Note: the PDK is modified. The flow below ran on IHP SG13G2 with a modified .lib file, in which the cells' delays, pin capacitances and power were randomly rescaled. The results are therefore not those of the original IHP SG13G2. The other PDK files (.lef, .gds, wire RC) are unchanged.

$ cat src/rtl/prio_encoder8_3_seq.sv
// rtl/prio_encoder8_3_seq.sv - clocked 8-to-3 priority encoder with sticky pending and valid/ack handshake
// Optional duplicate-request overflow flag enabled by defining PRIO_ENC_OVERFLOW_EN.
module prio_encoder8_3_seq #(
  parameter int W = 3,
  parameter int N = 2**W
) (
  input  logic         clk,
  input  logic         rst,
  input  logic [2:0]   En,
  input  logic [N-1:0] I,
  input  logic         ack,
`ifdef PRIO_ENC_OVERFLOW_EN
  input  logic         ovf_clr,
  output logic         ovf,
`endif
  output logic [W-1:0] Y,
  output logic         valid,
  output logic [N-1:0] pend,
  output logic         idle
);

  typedef enum logic {S_IDLE = 1'b0, S_PRESENT = 1'b1} state_t;

  state_t       r_state;
  state_t       w_state_nxt;
  logic [W-1:0] r_y;
  logic [W-1:0] w_y_nxt;
  logic         r_valid;
  logic         w_valid_nxt;
  logic [N-1:0] r_pend;
  logic [N-1:0] w_pend_nxt;
  logic [N-1:0] w_clr;
  logic [N-1:0] w_req;
  logic [W-1:0] w_hi;
  logic         w_en;

  assign w_en  = En[0] & ~En[1] & ~En[2];
  assign w_clr = (r_valid && ack) ? ({{(N-1){1'b0}}, 1'b1} << r_y) : '0;
  assign w_req = w_en ? I : '0;

  // A fresh request on the bit being cleared wins, so OR after masking.
  assign w_pend_nxt = (r_pend & ~w_clr) | w_req;

  always_comb begin
    w_hi = '0;
    for (int k = 0; k < N; k++) begin
      if (r_pend[k]) w_hi = W'(k);
    end
  end

  always_comb begin
    w_state_nxt = r_state;
    w_y_nxt     = r_y;
    w_valid_nxt = r_valid;
    case (r_state)
      S_IDLE: begin
        if (w_en && (r_pend != '0)) begin
          w_y_nxt     = w_hi;
          w_valid_nxt = 1'b1;
          w_state_nxt = S_PRESENT;
        end
      end
      S_PRESENT: begin
        if (ack) begin
          w_valid_nxt = 1'b0;
          w_state_nxt = S_IDLE;
        end
      end
      default: begin
        w_valid_nxt = 1'b0;
        w_state_nxt = S_IDLE;
      end
    endcase
  end

  always_ff @(posedge clk) begin
    if (rst) begin
      r_state <= S_IDLE;
      r_y     <= '0;
      r_valid <= 1'b0;
      r_pend  <= '0;
    end else begin
      r_state <= w_state_nxt;
      r_y     <= w_y_nxt;
      r_valid <= w_valid_nxt;
      r_pend  <= w_pend_nxt;
    end
  end

`ifdef PRIO_ENC_OVERFLOW_EN
  logic r_ovf;
  logic w_dup;

  assign w_dup = |(w_req & r_pend & ~w_clr);

  always_ff @(posedge clk) begin
    if (rst) begin
      r_ovf <= 1'b0;
    end else if (w_dup) begin
      r_ovf <= 1'b1;
    end else if (ovf_clr) begin
      r_ovf <= 1'b0;
    end
  end

  assign ovf = r_ovf;
`endif

  assign Y     = r_y;
  assign valid = r_valid;
  assign pend  = r_pend;
  assign idle  = w_en & ~rst & (r_pend == '0) & ~r_valid;

endmodule

$ cat config.mk
export PLATFORM = ihp-sg13g2
export DESIGN_NAME = prio_encoder8_3_seq
export DESIGN_NICKNAME = d
export VERILOG_FILES = /design/src/rtl/prio_encoder8_3_seq.sv
export SDC_FILE = /design/constraint.sdc
export NUM_CORES = 1
export LEC_CHECK = 0
export BUFFER_PORTS_ARGS = -buffer_cell sg13g2_buf_2
export CORE_AREA = 25 25 88 91
export DETAILED_ROUTE_END_ITERATION = 10
export DIE_AREA = 0 0 113 116
export LIB_FILES = /design/modified/sg13g2_stdcell_typ_1p20V_25C.lib
export SYNTH_ARGS = -nofsm -noshare
export SYNTH_HDL_FRONTEND = slang
export SYNTH_SLANG_ARGS = --single-unit
export TNS_END_PERCENT = 100
$ cat constraint.sdc
create_clock -name clk -period 0.8 [get_ports clk]
set_input_delay 0.12 -clock clk [delete_from_list [all_inputs] [get_ports clk]]
set_output_delay 0.12 -clock clk [all_outputs]
set_load 0.01 [all_outputs]
$ cat ihp-sg13g2_excerpts/config.mk
# Excerpt of ihp-sg13g2/config.mk
# A value set with ?= is a default, which the design's own settings replace.
export DONT_USE_CELLS += \
sg13g2_lgcp_1 \
sg13g2_sighold \
sg13g2_slgcp_1 \
sg13g2_dfrbp_2
export IO_PLACER_V ?= Metal2
export IO_PLACER_H ?= Metal3
export CORE_MARGIN ?= 17.5
export PLACE_DENSITY ?= 0.65
export MIN_ROUTING_LAYER    ?= Metal2
export MAX_ROUTING_LAYER    ?= Metal5
$ cat ihp-sg13g2_excerpts/tech.lef
# Excerpt of ihp-sg13g2/lef/sg13g2_tech.lef
LAYER Metal2
  TYPE ROUTING ;
  DIRECTION VERTICAL ;
  PITCH 0.48 ;
  WIDTH 0.20 ;
END Metal2
LAYER Metal3
  TYPE ROUTING ;
  DIRECTION HORIZONTAL ;
  PITCH 0.42 ;
  WIDTH 0.20 ;
END Metal3
LAYER Metal4
  TYPE ROUTING ;
  DIRECTION VERTICAL ;
  PITCH 0.48 ;
  WIDTH 0.20 ;
END Metal4
LAYER Metal5
  TYPE ROUTING ;
  DIRECTION HORIZONTAL ;
  PITCH 0.42 ;
  WIDTH 0.20 ;
END Metal5
# Excerpt of ihp-sg13g2/lef/sg13g2_stdcell.lef
SITE CoreSite
  CLASS CORE ;
  SIZE 0.48 BY 3.78 ;
END CoreSite
$ cat ihp-sg13g2_excerpts/setRC.tcl
# Excerpt of ihp-sg13g2/setRC.tcl
# kohm/um and pF/um, for estimates until the routed wires are extracted.
set_layer_rc -layer Metal2 -resistance 2.53519E-03 -capacitance 1.69121E-04
set_layer_rc -layer Metal3 -resistance 1.54329E-03 -capacitance 1.82832E-04
set_layer_rc -layer Metal4 -resistance 6.31424E-04 -capacitance 1.66454E-04
set_layer_rc -layer Metal5 -resistance 6.84051E-04 -capacitance 8.57431E-05
set_wire_rc -signal -resistance 2.07259E-03 -capacitance 1.73072E-04
set_wire_rc -clock -resistance 2.48603E-03 -capacitance 1.44812E-04
$ cat ihp-sg13g2_excerpts/modified/cells.lib
/* Modified .lib (not the original IHP SG13G2 values) */
/* Excerpt of the modified library that the flow read. Cells: for some kinds of gate, the type with
   the most instances after synthesis of the first run. Some cells of the worst setup path after
   synthesis of the first run are included. Delay tables are given for some arcs of that path, cut
   to the rows and columns near its slews and loads. The other tables are samples, cut to their
   first index points. Everything else is left out. */
/* /design/modified/sg13g2_stdcell_typ_1p20V_25C.lib (modified) */
library (sg13g2_stdcell_typ_1p20V_25C) {
  delay_model : table_lookup;
  capacitive_load_unit (1,pf);
  leakage_power_unit : "1pW";
  time_unit : "1ns";
  voltage_unit : "1V";
  nom_voltage : 1.2;
  power_lut_template (POWER_7x7ds1) {
    variable_1 : input_transition_time;
    variable_2 : total_output_net_capacitance;
  }
  lu_table_template (TIMING_DELAY_7x7ds1) {
    variable_1 : input_net_transition;
    variable_2 : total_output_net_capacitance;
  }
  power_lut_template (passive_POWER_7x1ds1) {
    variable_1 : input_transition_time;
  }
  cell (sg13g2_a21oi_1) {
    area : 9.072;
    cell_leakage_power : 141.951;
    pin (Y) {
      direction : "output";
      function : "!((A1*A2)+B1)";
      timing () {
        related_pin : "A1";
        timing_sense : negative_unate;
        timing_type : combinational;
        cell_rise (TIMING_DELAY_7x7ds1) {
          index_1 ("0.0186, 0.0966, 0.174");
          index_2 ("0.001, 0.0234, 0.039");
          values ( \
            "0.0572304, 0.218018, 0.327858", \
            "0.0886303, 0.257618, 0.367975", \
            "0.105819, 0.290911, 0.402673" \
          );
        }
      }
      internal_power () {
        related_pin : "B1";
        rise_power (POWER_7x7ds1) {
          index_1 ("0.0186, 0.0966, 0.174");
          index_2 ("0.001, 0.0234");
          values ( \
            "0.00169768, 0.0020364", \
            "0.00165268, 0.00184801", \
            "0.00176926, 0.00179006" \
          );
        }
      }
    }
    pin (A1) {
      direction : "input";
      capacitance : 0.00283308;
      rise_capacitance : 0.00280676;
      fall_capacitance : 0.0028594;
    }
    pin (A2) {
      direction : "input";
      capacitance : 0.00286652;
      rise_capacitance : 0.00291007;
      fall_capacitance : 0.00282297;
    }
    pin (B1) {
      direction : "input";
      capacitance : 0.00270559;
      rise_capacitance : 0.00277187;
      fall_capacitance : 0.00263932;
    }
  }
  cell (sg13g2_and4_2) {
    area : 16.3296;
    cell_leakage_power : 354.79;
    pin (X) {
      direction : "output";
      function : "(A*B*C*D)";
      timing () {
        related_pin : "A";
        timing_sense : positive_unate;
        timing_type : combinational;
        cell_rise (TIMING_DELAY_7x7ds1) {
          index_1 ("0.0186, 0.0966, 0.174");
          index_2 ("0.001, 0.0468");
          values ( \
            "0.0967436, 0.164408", \
            "0.118474, 0.186287", \
            "0.137713, 0.206046" \
          );
        }
      }
    }
    pin (A) {
      direction : "input";
      capacitance : 0.00251609;
      rise_capacitance : 0.00250685;
      fall_capacitance : 0.00252534;
    }
    pin (B) {
      direction : "input";
      capacitance : 0.00264213;
      rise_capacitance : 0.00268362;
      fall_capacitance : 0.00260066;
    }
    pin (C) {
      direction : "input";
      capacitance : 0.00263981;
      rise_capacitance : 0.00269112;
      fall_capacitance : 0.00258851;
    }
    pin (D) {
      direction : "input";
      capacitance : 0.00264693;
      rise_capacitance : 0.0027082;
      fall_capacitance : 0.00258565;
    }
  }
  cell (sg13g2_buf_1) {
    area : 7.2576;
    cell_leakage_power : 177.61;
    pin (X) {
      direction : "output";
      function : "A";
      timing () {
        related_pin : "A";
        timing_sense : positive_unate;
        timing_type : combinational;
        cell_rise (TIMING_DELAY_7x7ds1) {
          index_1 ("0.0186, 0.0966");
          index_2 ("0.001, 0.0234, 0.039");
          values ( \
            "0.056659, 0.131459, 0.181136", \
            "0.0945907, 0.17012, 0.219877" \
          );
        }
      }
    }
    pin (A) {
      direction : "input";
      capacitance : 0.00239919;
      rise_capacitance : 0.00243029;
      fall_capacitance : 0.00236809;
    }
  }
  cell (sg13g2_dfrbpq_1) {
    area : 48.9888;
    cell_leakage_power : 536.042;
    pin (Q) {
      direction : "output";
      function : "IQ";
      timing () {
        related_pin : "CLK";
        timing_sense : non_unate;
        timing_type : rising_edge;
        cell_fall (TIMING_DELAY_7x7ds1) {
          index_1 ("0.0186, 0.0966");
          index_2 ("0.001, 0.0234, 0.039, 0.0648");
          values ( \
            "0.120342, 0.163112, 0.19011, 0.23467", \
            "0.149677, 0.192545, 0.21965, 0.264187" \
          );
        }
      }
    }
    pin (CLK) {
      direction : "input";
      capacitance : 0.00282507;
      rise_capacitance : 0.00302874;
      fall_capacitance : 0.00258746;
      internal_power () {
        rise_power (passive_POWER_7x1ds1) {
          index_1 ("0.0186, 0.0966, 0.174");
          values ( \
            "0.00729089, 0.00703593, 0.00705335" \
          );
        }
      }
    }
    pin (D) {
      direction : "input";
      capacitance : 0.00144801;
      rise_capacitance : 0.00143772;
      fall_capacitance : 0.00145831;
    }
    pin (RESET_B) {
      direction : "input";
      capacitance : 0.00518839;
      rise_capacitance : 0.00519852;
      fall_capacitance : 0.00517995;
    }
    ff (IQ,IQN) {
      clear : "RESET_B'";
      clocked_on : "CLK";
      next_state : "D";
    }
  }
  cell (sg13g2_inv_1) {
    area : 5.4432;
    cell_leakage_power : 83.7943;
    pin (Y) {
      direction : "output";
      function : "!(A)";
      timing () {
        related_pin : "A";
        timing_sense : negative_unate;
        timing_type : combinational;
        cell_rise (TIMING_DELAY_7x7ds1) {
          index_1 ("0.0186, 0.0966");
          index_2 ("0.001, 0.0234, 0.039");
          values ( \
            "0.0232381, 0.0959335, 0.144795", \
            "0.0450117, 0.143938, 0.194746" \
          );
        }
      }
    }
    pin (A) {
      direction : "input";
      capacitance : 0.00312552;
      rise_capacitance : 0.00318193;
      fall_capacitance : 0.00306912;
    }
  }
  cell (sg13g2_mux2_1) {
    area : 18.144;
    cell_leakage_power : 248.802;
    pin (X) {
      direction : "output";
      function : "(!S*A0)+(S*A1)";
      timing () {
        related_pin : "A0";
        timing_sense : positive_unate;
        timing_type : combinational;
        cell_rise (TIMING_DELAY_7x7ds1) {
          index_1 ("0.0186, 0.0966, 0.174");
          index_2 ("0.001, 0.0234, 0.039");
          values ( \
            "0.074652, 0.141382, 0.183326", \
            "0.108209, 0.175254, 0.217289", \
            "0.131045, 0.198933, 0.241104" \
          );
        }
      }
    }
    pin (A0) {
      direction : "input";
      capacitance : 0.00325324;
      rise_capacitance : 0.00330292;
      fall_capacitance : 0.00320355;
    }
    pin (A1) {
      direction : "input";
      capacitance : 0.00337499;
      rise_capacitance : 0.00342447;
      fall_capacitance : 0.00332551;
    }
    pin (S) {
      direction : "input";
      capacitance : 0.00590886;
      rise_capacitance : 0.00596301;
      fall_capacitance : 0.00585472;
    }
  }
  cell (sg13g2_nand2_1) {
    area : 7.2576;
    cell_leakage_power : 89.3702;
    pin (Y) {
      direction : "output";
      function : "!(A*B)";
    }
    pin (A) {
      direction : "input";
      capacitance : 0.00300137;
      rise_capacitance : 0.00304475;
      fall_capacitance : 0.00295799;
    }
    pin (B) {
      direction : "input";
      capacitance : 0.00309724;
      rise_capacitance : 0.00321987;
      fall_capacitance : 0.00297461;
    }
  }
  cell (sg13g2_nand2_2) {
    area : 10.8864;
    pin (Y) {
      direction : "output";
      function : "!(A*B)";
      timing () {
        related_pin : "A";
        timing_sense : negative_unate;
        timing_type : combinational;
        cell_fall (TIMING_DELAY_7x7ds1) {
          index_1 ("0.0966, 0.174");
          index_2 ("0.001, 0.0468");
          values ( \
            "0.0423379, 0.1478", \
            "0.0525997, 0.179083" \
          );
        }
      }
    }
    pin (A) {
      direction : "input";
      capacitance : 0.00581528;
      rise_capacitance : 0.00591159;
      fall_capacitance : 0.00571899;
    }
    pin (B) {
      direction : "input";
      capacitance : 0.00594166;
      rise_capacitance : 0.0061904;
      fall_capacitance : 0.00569291;
    }
  }
  cell (sg13g2_nor2_1) {
    area : 7.2576;
    cell_leakage_power : 125.214;
    pin (Y) {
      direction : "output";
      function : "!(A+B)";
    }
    pin (A) {
      direction : "input";
      capacitance : 0.00343597;
      rise_capacitance : 0.00340376;
      fall_capacitance : 0.00346817;
    }
    pin (B) {
      direction : "input";
      capacitance : 0.00329854;
      rise_capacitance : 0.00338183;
      fall_capacitance : 0.00321523;
    }
  }
  cell (sg13g2_nor4_1) {
    area : 10.8864;
    pin (Y) {
      direction : "output";
      function : "!(A+B+C+D)";
      timing () {
        related_pin : "C";
        timing_sense : negative_unate;
        timing_type : combinational;
        cell_rise (TIMING_DELAY_7x7ds1) {
          index_1 ("0.0186, 0.0966");
          index_2 ("0.001, 0.0234");
          values ( \
            "0.083963, 0.313511", \
            "0.104547, 0.335733" \
          );
        }
      }
    }
    pin (A) {
      direction : "input";
      capacitance : 0.00337503;
      rise_capacitance : 0.00333621;
      fall_capacitance : 0.00341383;
    }
    pin (B) {
      direction : "input";
      capacitance : 0.00339339;
      rise_capacitance : 0.00338307;
      fall_capacitance : 0.0034037;
    }
    pin (C) {
      direction : "input";
      capacitance : 0.00335873;
      rise_capacitance : 0.00337437;
      fall_capacitance : 0.00334308;
    }
    pin (D) {
      direction : "input";
      capacitance : 0.00320083;
      rise_capacitance : 0.00330464;
      fall_capacitance : 0.00309702;
    }
  }
  cell (sg13g2_nor4_2) {
    area : 21.7728;
    pin (Y) {
      direction : "output";
      function : "!(A+B+C+D)";
      timing () {
        related_pin : "A";
        timing_sense : negative_unate;
        timing_type : combinational;
        cell_rise (TIMING_DELAY_7x7ds1) {
          index_1 ("0.0186, 0.0966, 0.174");
          index_2 ("0.001, 0.0468, 0.078");
          values ( \
            "0.0956354, 0.332058, 0.490625", \
            "0.117528, 0.354423, 0.513559", \
            "0.13185, 0.371222, 0.530539" \
          );
        }
      }
    }
    pin (A) {
      direction : "input";
      capacitance : 0.00650753;
      rise_capacitance : 0.00643236;
      fall_capacitance : 0.0065827;
    }
    pin (B) {
      direction : "input";
      capacitance : 0.00646039;
      rise_capacitance : 0.00644079;
      fall_capacitance : 0.00647998;
    }
    pin (C) {
      direction : "input";
      capacitance : 0.00640943;
      rise_capacitance : 0.00644117;
      fall_capacitance : 0.00637769;
    }
    pin (D) {
      direction : "input";
      capacitance : 0.00625339;
      rise_capacitance : 0.00646211;
      fall_capacitance : 0.00604466;
    }
  }
  cell (sg13g2_o21ai_1) {
    area : 9.072;
    cell_leakage_power : 214.022;
    pin (Y) {
      direction : "output";
      function : "!((A1+A2)*B1)";
      timing () {
        related_pin : "A1";
        timing_sense : negative_unate;
        timing_type : combinational;
        cell_rise (TIMING_DELAY_7x7ds1) {
          index_1 ("0.0186, 0.0966, 0.174");
          index_2 ("0.001, 0.0234");
          values ( \
            "0.0688467, 0.230336", \
            "0.0982087, 0.263713", \
            "0.117301, 0.292278" \
          );
        }
      }
      internal_power () {
        related_pin : "B1";
        rise_power (POWER_7x7ds1) {
          index_1 ("0.0186, 0.0966");
          index_2 ("0.001, 0.0234, 0.039");
          values ( \
            "0.00158805, 0.00206962, 0.00206247", \
            "0.00144423, 0.0018483, 0.00188484" \
          );
        }
      }
    }
    pin (A1) {
      direction : "input";
      capacitance : 0.00323669;
      rise_capacitance : 0.00332561;
      fall_capacitance : 0.00314776;
    }
    pin (A2) {
      direction : "input";
      capacitance : 0.00320698;
      rise_capacitance : 0.00338644;
      fall_capacitance : 0.00302751;
    }
    pin (B1) {
      direction : "input";
      capacitance : 0.00308124;
      rise_capacitance : 0.00316764;
      fall_capacitance : 0.00299485;
    }
  }
  cell (sg13g2_or2_1) {
    area : 9.072;
    cell_leakage_power : 209.109;
    pin (X) {
      direction : "output";
      function : "(A+B)";
      timing () {
        related_pin : "A";
        timing_sense : positive_unate;
        timing_type : combinational;
        cell_rise (TIMING_DELAY_7x7ds1) {
          index_1 ("0.0186, 0.0966");
          index_2 ("0.001, 0.0234");
          values ( \
            "0.0411477, 0.0893089", \
            "0.0682772, 0.11682" \
          );
        }
      }
    }
    pin (A) {
      direction : "input";
      capacitance : 0.00246875;
      rise_capacitance : 0.0024593;
      fall_capacitance : 0.00247819;
    }
    pin (B) {
      direction : "input";
      capacitance : 0.00229712;
      rise_capacitance : 0.00234896;
      fall_capacitance : 0.00224527;
    }
  }
  cell (sg13g2_tiehi) {
    area : 7.2576;
    cell_leakage_power : 56.9048;
    pin (L_HI) {
      direction : "output";
      function : "1";
    }
  }
}
# results with the modified .lib
The excerpt's cells in the synthesized netlist of the first run
{"lib_cell": "dfrbpq_1", "n": 13, "total_area_um2": 636.9}
{"lib_cell": "a21oi_1", "n": 12, "total_area_um2": 108.9}
{"lib_cell": "o21ai_1", "n": 10, "total_area_um2": 90.7}
{"lib_cell": "nand2_1", "n": 9, "total_area_um2": 65.3}
{"lib_cell": "nor2_1", "n": 5, "total_area_um2": 36.3}
{"lib_cell": "inv_1", "n": 3, "total_area_um2": 16.3}
{"lib_cell": "nor4_2", "n": 2, "total_area_um2": 43.5}
{"lib_cell": "mux2_1", "n": 2, "total_area_um2": 36.3}
{"lib_cell": "nand2_2", "n": 2, "total_area_um2": 21.8}
{"lib_cell": "and4_2", "n": 1, "total_area_um2": 16.3}
{"lib_cell": "nor4_1", "n": 1, "total_area_um2": 10.9}
{"lib_cell": "or2_1", "n": 1, "total_area_um2": 9.1}
{"lib_cell": "buf_1", "n": 1, "total_area_um2": 7.3}
{"lib_cell": "tiehi", "n": 1, "total_area_um2": 7.3}
{"lib_cell": "types not in the excerpt (8)", "n": 13, "total_area_um2": 134.3}
{"lib_cell": "total", "n": 76, "total_area_um2": 1241.0}

Cell delays on the worst setup path before layout of the first run
Ideal clock, no wire load.
{"block": "synth_path_start", "path_type": "register to output", "launch_clk_at_ns": 0.0000}
{"lib_cell": "dfrbpq_1", "pins": "CLK->Q", "edge_in_out": "rise->fall", "input_slew_ns": 0.0000, "fanout": 5, "load_cap_pF": 0.0265, "cell_delay_ns": 0.1615, "t_out_ns": 0.1615}
{"lib_cell": "nor4_2", "pins": "A->Y", "edge_in_out": "fall->rise", "input_slew_ns": 0.0686, "fanout": 2, "load_cap_pF": 0.0093, "cell_delay_ns": 0.1525, "t_out_ns": 0.3140}
{"lib_cell": "nand2_2", "pins": "A->Y", "edge_in_out": "rise->fall", "input_slew_ns": 0.1229, "fanout": 4, "load_cap_pF": 0.0144, "cell_delay_ns": 0.0789, "t_out_ns": 0.3929}
{"lib_cell": "nor4_1", "pins": "C->Y", "edge_in_out": "fall->rise", "input_slew_ns": 0.0618, "fanout": 1, "load_cap_pF": 0.0100, "cell_delay_ns": 0.1880, "t_out_ns": 0.5808}
{"block": "synth_capture", "arrival_time_ns": 0.5808, "required_time_ns": 0.6800, "setup_slack_ns": 0.0992}

# results with the modified .lib
==> metrics.txt, run 1 <==
starting density of the core=31.0%; Routed Metal2 length=1740 um; # Taps=0; status=finished, violations left; Leakage=152 nW; R2R setup slack=-0.02 ns; dominant cells by area after synthesis=dfrbpq_1 (51%), a21oi_1 (8.8%), o21ai_1 (7.3%); hpwl dp=2600 um; Overall Power=around 0.00095 W; chip width=~110 um; area leader, netlist=dfrbpq_1; Worst Path Max Fanout=2; gr usage total=3.40%; post-synthesis simple-gate area fraction=26.0%; gpl congestion=0.489; Layout Utilization=42.6%; max layer used=Metal4; CTS Hold Bufs=0; final cycle utilization of the critical path=119%; number of antenna violations at the first check in global routing=0; Worst setup EP type=output pin; global-route wire length before repair=4800 um; unrepaired setup endpoints after global routing=yes; Max Buffers Root-to-Sink=2; clock sinks=13; Hold Path Origin=I[0]; Syn Inst Count=76; Layout Nets=143; final setup fails=3; DIE HEIGHT=116 um; synthesized area per cell=16.3 um^2; wire length on Metal3=between 1000 and 1500 um; final setup margin=-0.151 ns; sequential fraction of the synthesis area=51.3%; Tmin final=roughly 0.95 ns; Internal=between 0.0007 and 0.0008 W; Die ar.=0.0131 mm^2; vias per cell=about 5.3; Max Cap Viol=0; largest net degree at the start of global routing=9; worst flop-to-flop path endpoint=Y[2]$_SDFFE_PP0P_; Sw Ratio=between 20% and 30%; post-synthesis compound-gate area fraction=17.3%; max-fanout violation count=0; Critical Path RT=0.68 ns; Final Max Slew Viols=0; CTS tree=done; failing checks=setup timing; vias in the first global route=702; Root Driver=buf_2; sequential power share=63.6%; routed via count=~680; total grt overflow=0; Synthesis Warnings=1; Hold EP=pend[0]$_SDFF_PP0_; Yosys reg bits=13; drt drc=0; start of the worst register-to-register path=pend[4]$_SDFF_PP0_; diode count=0; clock buffer count from CTS=3; xor-xnor portion of the synthesized cell area=0%; worst vdd ir=5020 uV; most frequent cell after synthesis=dfrbpq_1; Mapped Area=0.00124 mm^2; clock share of power=approximately 22%; Logic pwr share=14.1%; slew margin rel.=93.7%; Final Cell Area=about 0.0017 mm^2; clock-pin slew on the worst setup and hold paths=0.09 ns; DP Area=0.00164 mm^2; row count=17; Synth top cells by count=dfrbpq_1 (13), a21oi_1 (12), o21ai_1 (10); htree depth=1; Metal4 wire length=46 um; Fillers=roughly 280; final hold vios=0; highest clock rate=roughly 1100 MHz; clk_skew=0.000390 ns; share of layout cells above drive strength 1=a little over a third; final WL=3040 um; Slew @ Worst Pin=approximately 0.16 ns; post-synthesis mux area share=2.92%; pwr dens=553 mW/mm^2; main combinational cell family by area after synthesis=simple AND/OR/NAND/NOR gates; crit start category=register; Ports=27; top_reg_cell synth=dfrbpq_1; Reg2Reg Depth=5; Routed Antenna Nets=0; Psw=0.000228 W; post-synth top area share=51.3%; worst min path class=input port to register; 1st-pass router iterations=4; Unique masters post-synth=22; Placement Setup Slack=0.0163 ns; setup_tns=-0.189 ns; Area Growth Syn to Fin=37.7%; WS Path Type=register to output pin; hold depth=3; CORE AREA=0.00401 mm^2; Wirelength per Cell=23.8 um; Starting DRT DRC Count=32; data arrival time of the worst path=roughly 0.83 ns; worst skew pair latency=0.20 ns; I/O Buffers=26
==> power groups by stage <==
stage,clock network [W],logic [W],registers (W)
after detailed placement,0,0.000125,0.000616
after global routing,0.000244,0.000150,0.000603
after global placement,0,0.000121,0.000615
final,0.000211,0.000133,0.000602
after floorplan,0,0.0000560,0.000620
after CTS,0.000219,0.000137,0.000600
==> kinds of logic (layout without fill, tap and decap cells) <==
logic type / count (synthesis) / in the layout
flip-flops: 13 / 13
AO/OA/AOI/OAI: 23 / 23
AND/OR/NAND/NOR: 33 / 33
other: 1 / 13
buffers and inverters: 4 / 44
multiplexers: 2 / 2
==> through the flow <==
stage          cells  hold slack, ns
2_1_floorplan     88           0.173
3_3_place_gp     122           0.263
3_5_place_dp     122           0.263
4_1_cts          129          0.0784
5_1_grt          128          0.0572
6_report         128          0.0850
==> cell usage in the layout, fill, tap and decap left out, drive strengths merged, types with 2 or more instances in the layout <==
master | netlist | routed
buf | 1 | 40
o21ai | 10 | 10
dfrbpq | 13 | 13
tiehi | 1 | 13
nor2 | 5 | 5
a21oi | 12 | 12
mux2 | 2 | 2
nand2 | 11 | 11
nand2b | 3 | 3
nor2b | 5 | 5
nor4 | 3 | 3
inv | 3 | 4
==> state kept, by name, indices dropped and copies added, names as in the netlist <==
name / count
Y: 3
pend: 8
valid: 1
r_state: 1
==> cell type report <==
cell class,count,area (um^2),share of cell area [%]
sequential,13,644,37.7
inverter,3,16.3,0.955
tie,13,94.3,5.52
clock inverter,1,5.44,0.318
multi-input combinational,58,584,34.2
timing repair buffer,37,337,19.7
clock buffer,3,27.2,1.59
==> metal layers <==
layer   GRT usage, %  up-vias
Metal1             -      367
Metal2          9.11      302
Metal3          4.90       10
Metal4             0        0
Metal5             0        -
==> worst max-delay path by stage <==
stage / depth (start not counted) / slack [ns] / to / startpoint
floorplan: 3 / 0.1 / idle / pend[4]$_SDFF_PP0_
global placement: 4 / 0.03 / idle / pend[4]$_SDFF_PP0_
detailed placement: 4 / 0.02 / idle / pend[4]$_SDFF_PP0_
CTS: 4 / -0.15 / idle / pend[7]$_SDFF_PP0_
global route: 4 / -0.22 / idle / pend[4]$_SDFF_PP0_
finish: 4 / -0.15 / idle / pend[4]$_SDFF_PP0_
==> timing repair <==
action,in CTS,in global routing
resized for setup,3,6
endpoints found under the setup margin,1,11
setup buffers,4,0
pin swaps,3,4
==> worst max-delay path, stage by stage, from the launching register on <==
cell      delay (ns)
dfrbpq_1        0.16
nor4_2          0.16
nand2_2         0.08
nor4_2          0.09
buf_2           0.13
Power figures use the tool's default switching activity.
==> run 2, diff against run 1 <==
==> constraint.sdc (replaced) <==
create_clock -name clk -period 0.95 [get_ports clk]
set_input_delay 0.1425 -clock clk [delete_from_list [all_inputs] [get_ports clk]]
set_output_delay 0.1425 -clock clk [all_outputs]
set_load 0.005 [all_outputs]
# results with the modified .lib
==> metrics.txt, run 2 (synthesis results as in run 1) <==
status=finished, final reports clean; unrepaired setup endpoints after global routing=yes; gr usage total=roughly 3.2%; Max Buffers Root-to-Sink=2; worst hold slack=0.110 ns; largest net degree at the start of global routing=9; 1st-pass router iterations=4; row count=17; share of layout cells above drive strength 1=34.1%; Tmin final=between 0.9 and 1 ns; number of antenna violations at the first check in global routing=0; drt drc=0; CORE AREA=around 0.0040 mm^2; htree depth=1; Fillers=263; final hold vios=0; crit start category=register; Layout Nets=144; multi-input logic area=between 500 and 600 um^2; final WL=3140 um; clock-pin slew on the worst setup and hold paths=0.09 ns; clock buffer count from CTS=3; Root Driver=buf_2; commonest non-fill, non-tap cells in the layout=buf_2 (30), tiehi (13), a21oi_1 (12), buf_1 (11), o21ai_1 (10); vias per cell=5.43; Area Growth Syn to Fin=37.0%; final cycle utilization of the critical path=98.3%; Routed Antenna Nets=0; Leakage=154 nW; hpwl dp=approximately 2400 um; pwr dens=between 400 and 500 mW/mm^2; critical path's most frequent cell=nor4_2; Slowest Stage Delay on Critical Path=around 0.17 ns; worst vdd ir=1430 uV; final setup margin=0.0161 ns; CTS tree=done; DIE HEIGHT=116 um; # Taps=0; max-fanout violation count=0; Final Cell Area=0.00170 mm^2; vias in the first global route=666; Max Cap Viol=0; worst min path class=input port to register; Die ar.=0.0131 mm^2; Critical Path RT=0.81 ns; Worst setup EP type=output pin; clock sinks=13; Wirelength per Cell=24.3 um; starting density of the core=31.0%; gpl congestion=0.492; Top Family by Delay on Critical Path=simple AND/OR/NAND/NOR gates; Worst path slowest cell=dfrbpq_2; highest clock rate=1070 MHz; CTS Hold Bufs=0; diode count=0; Slew @ Worst Pin=0.182 ns; Ports=27; global-route wire length before repair=4520 um; data arrival time of the worst path=around 0.79 ns; Final Max Slew Viols=0; I/O Buffers=26; chip width=113 um; clk_skew=0.00144 ns; max reg flops=8; Starting DRT DRC Count=56; WS Path Type=register to output pin; Worst Path Max Fanout=2; total grt overflow=0; slew margin rel.=92.7%; setup_tns=0 ns; sequential cell area=648 um^2; Placement Setup Slack=roughly 0.13 ns; DP Area=0.00159 mm^2; commonest non-fill, non-tap cell in the layout=buf_2; Crit path buffers/inverters=1; routed via count=700; worst skew pair latency=0.20 ns; final setup fails=0; crit-path cells=nor4_2 -> nand2_2 -> nor4_2 -> buf_2
-- run 2: final timing paths --
check | start | end | slack [ns] | cells past startpoint
max | pend[5]$_SDFF_PP0_ | idle | 0.02 | 4
min | I[2] | pend[2]$_SDFF_PP0_ | 0.11 | 3
max reg2reg | pend[5]$_SDFF_PP0_ | Y[2]$_SDFFE_PP0P_ | 0.06 | 6
min reg2reg | r_state$_SDFF_PP0_ | valid$_SDFFE_PP0P_ | 0.28 | 1
-- run 2: what timing repair did --
item | in CTS | in global routing
setup endpoints to repair | 1 | 5
setup buffers | 5 | 4
gates resized for setup | 4 | 3
endpoints found under the hold margin | 0 | 0
pin swaps | 3 | 2
gates cloned | 0 | 0
-- run 2: power breakdown --
part           switching (W)  internal, W
logic              0.0000609    0.0000483
clock network       0.000115    0.0000586
registers          0.0000114     0.000498
-- run 2: per-stage QoR --
| stage | cells | util (%) | total power [W] |
|---|---|---|---|
| after floorplan | 88 | - | 0.000567 |
| after global placement | 117 | 39.6 | 0.000612 |
| after detailed placement | 117 | 39.6 | 0.000614 |
| after CTS | 126 | 41.7 | 0.000798 |
| after global routing | 129 | 42.4 | 0.000835 |
| final | 129 | 42.4 | 0.000792 |
-- run 2: final cells by class --
class | count | share of cell area [%]
flip-flops and latches | 13 | 38.1
clock buffers | 3 | 1.60
repair buffers | 38 | 19.1
clock inverters | 1 | 0.320
multi-input cells | 58 | 34.4
tie cells | 13 | 5.55
inverters | 3 | 0.961
-- run 2: routing by layer --
| layer | global-route usage (%) | vias to the layer above | part of all wire (%) | wire length [um] |
|---|---|---|---|---|
| Metal5 | 0 | - | 0 | 0 |
| Metal4 | 0 | 0 | 3.5 | 111 |
| Metal3 | 4.68 | 16 | 41 | 1300 |
| Metal2 | 8.72 | 317 | 55 | 1730 |
| Metal1 | - | 367 | - | - |
-- run 2: worst reg2reg max path: stages, from the launching register on --
cell	delay, ns
dfrbpq_2	0.17
nor4_2	0.15
nand2_2	0.08
buf_1	0.09
buf_1	0.11
nand2_2	0.07
mux2_1	0.15
==> run 3, diff against run 2 <==
Settings changed: PLACE_DENSITY_LB_ADDON set to 0.08.
# results with the modified .lib
==> metrics.txt, run 3 (synthesis results as in run 1) <==
status=finished, final reports clean; CTS tree=done; Starting DRT DRC Count=36; highest clock rate=1080 MHz; drt drc=0; largest net degree at the start of global routing=9; final cycle utilization of the critical path=97.7%; starting density of the core=31.0%; gr usage total=3.32%; number of antenna violations at the first check in global routing=0; clock sinks=13; Max Cap Viol=0; Fillers=289; Final Cell Area=0.00169 mm^2; Leakage=about 150 nW; Layout Nets=143; worst vdd ir=2800 uV; worst min path class=input port to register; share of layout cells above drive strength 1=33.6%; critical path's most frequent cell=nor4_2; crit start category=register; Hold Path Origin=I[7]; final setup fails=0; final WL=3060 um; Slew @ Worst Pin=0.199 ns; crit-path cells=nor4_2 -> nand2_2 -> nor4_2 -> buf_2; Crit path buffers/inverters=1; diode count=0; vias in the first global route=between 700 and 800; CORE AREA=0.00401 mm^2; Final Max Slew Viols=0; commonest non-fill, non-tap cells in the layout=buf_2 (29), tiehi (13), a21oi_1 (12), buf_1 (11), o21ai_1 (10); commonest non-fill, non-tap cell in the layout=buf_2; Worst setup EP type=output pin; pwr dens=469 mW/mm^2; Ports=27; Max Buffers Root-to-Sink=2; WS Path Type=register to output pin; clk_skew=roughly 0.012 ns; gpl congestion=0.504; Hold EP=pend[7]$_SDFF_PP0_; Top Family by Delay on Critical Path=simple AND/OR/NAND/NOR gates; Routed Antenna Nets=0; Slowest Stage Delay on Critical Path=0.17 ns; clock buffer count from CTS=3; # Taps=0; hold depth=3; chip width=113 um; Worst path slowest cell=dfrbpq_2; htree depth=1; unrepaired setup endpoints after global routing=yes; worst flop-to-flop path endpoint=Y[2]$_SDFFE_PP0P_; 1st-pass router iterations=4; Placement Setup Slack=0.0400 ns; slew margin rel.=between 90 and 100%; start of the worst register-to-register path=pend[5]$_SDFF_PP0_; max reg flops=8; Wirelength per Cell=23.9 um; Die ar.=0.0131 mm^2; max-fanout violation count=0; hpwl dp=2500 um; DIE HEIGHT=~120 um; Root Driver=buf_2; R2R setup slack=0.16 ns; data arrival time of the worst path=0.79 ns; Tmin final=0.929 ns; vias per cell=just over 5; Reg2Reg Depth=5; final setup margin=0.0214 ns; row count=17; setup_tns=0 ns; routed via count=approximately 650; global-route wire length before repair=4670 um; Critical Path RT=0.81 ns; worst hold slack=0.0939 ns; clock-pin slew on the worst setup and hold paths=0.10 ns; worst skew pair latency=about 0.21 ns; CTS Hold Bufs=0; DP Area=0.00159 mm^2; total grt overflow=0; I/O Buffers=26; Worst Path Max Fanout=2; Area Growth Syn to Fin=36.3%; final hold vios=0
run 3: how the worst max path moves through the flow:
stage / start / end / slack [ns] / cells after the start
global placement: En[0] / pend[5]$_SDFF_PP0_ / 0.04 / 6
floorplan: pend[4]$_SDFF_PP0_ / Y[1]$_SDFFE_PP0P_ / 0.28 / 4
CTS: pend[4]$_SDFF_PP0_ / idle / -0.009 / 4
detailed placement: En[0] / pend[5]$_SDFF_PP0_ / 0.04 / 6
finish: pend[5]$_SDFF_PP0_ / idle / 0.02 / 4
global route: pend[4]$_SDFF_PP0_ / idle / -0.03 / 4
run 3: where the power goes:
group          internal, W  switching (W)
Sequential        0.000497      0.0000115
Clock            0.0000588       0.000124
Combinational    0.0000461      0.0000563
Total             0.000602       0.000192
run 3: worst min-delay path: stages:
cell and delay [ns]:
buf_2 0.06, nand2_1 0.03, a21oi_1 0.05
run 3: layout make-up:
| cell class | count | area [um^2] | share of cell area (%) |
|---|---|---|---|
| clock buffers | 3 | 27.2 | 1.61 |
| inverters | 3 | 16.3 | 0.966 |
| multi-input cells | 58 | 584 | 34.5 |
| flip-flops and latches | 13 | 648 | 38.3 |
| repair buffers | 37 | 316 | 18.7 |
| tie cells | 13 | 94.3 | 5.58 |
| clock inverters | 1 | 5.44 | 0.322 |
run 3: routing by layer:
metal	global-route usage (%)	vias to the layer above	part of all wire [%]	routed length (um)
Metal1	-	365	-	-
Metal2	7.81	278	52	1590
Metal3	5.66	8	47	1430
Metal4	0	0	1.5	46
Metal5	0	-	0	0
run 3: what timing repair did:
item,CTS,global route
setup endpoints to repair,1,1
resized for setup,5,2
pin swaps,3,3
setup buffers,3,3
run 3: per-stage QoR:
step / std cells / power (W) / util, %
6_report: 128 / 0.000794 / 42.2
5_1_grt: 128 / 0.000836 / 42.2
4_1_cts: 125 / 0.000801 / 41.5
3_5_place_dp: 118 / 0.000615 / 39.7
3_3_place_gp: 118 / 0.000615 / 39.7
2_1_floorplan: 88 / 0.000567 / -
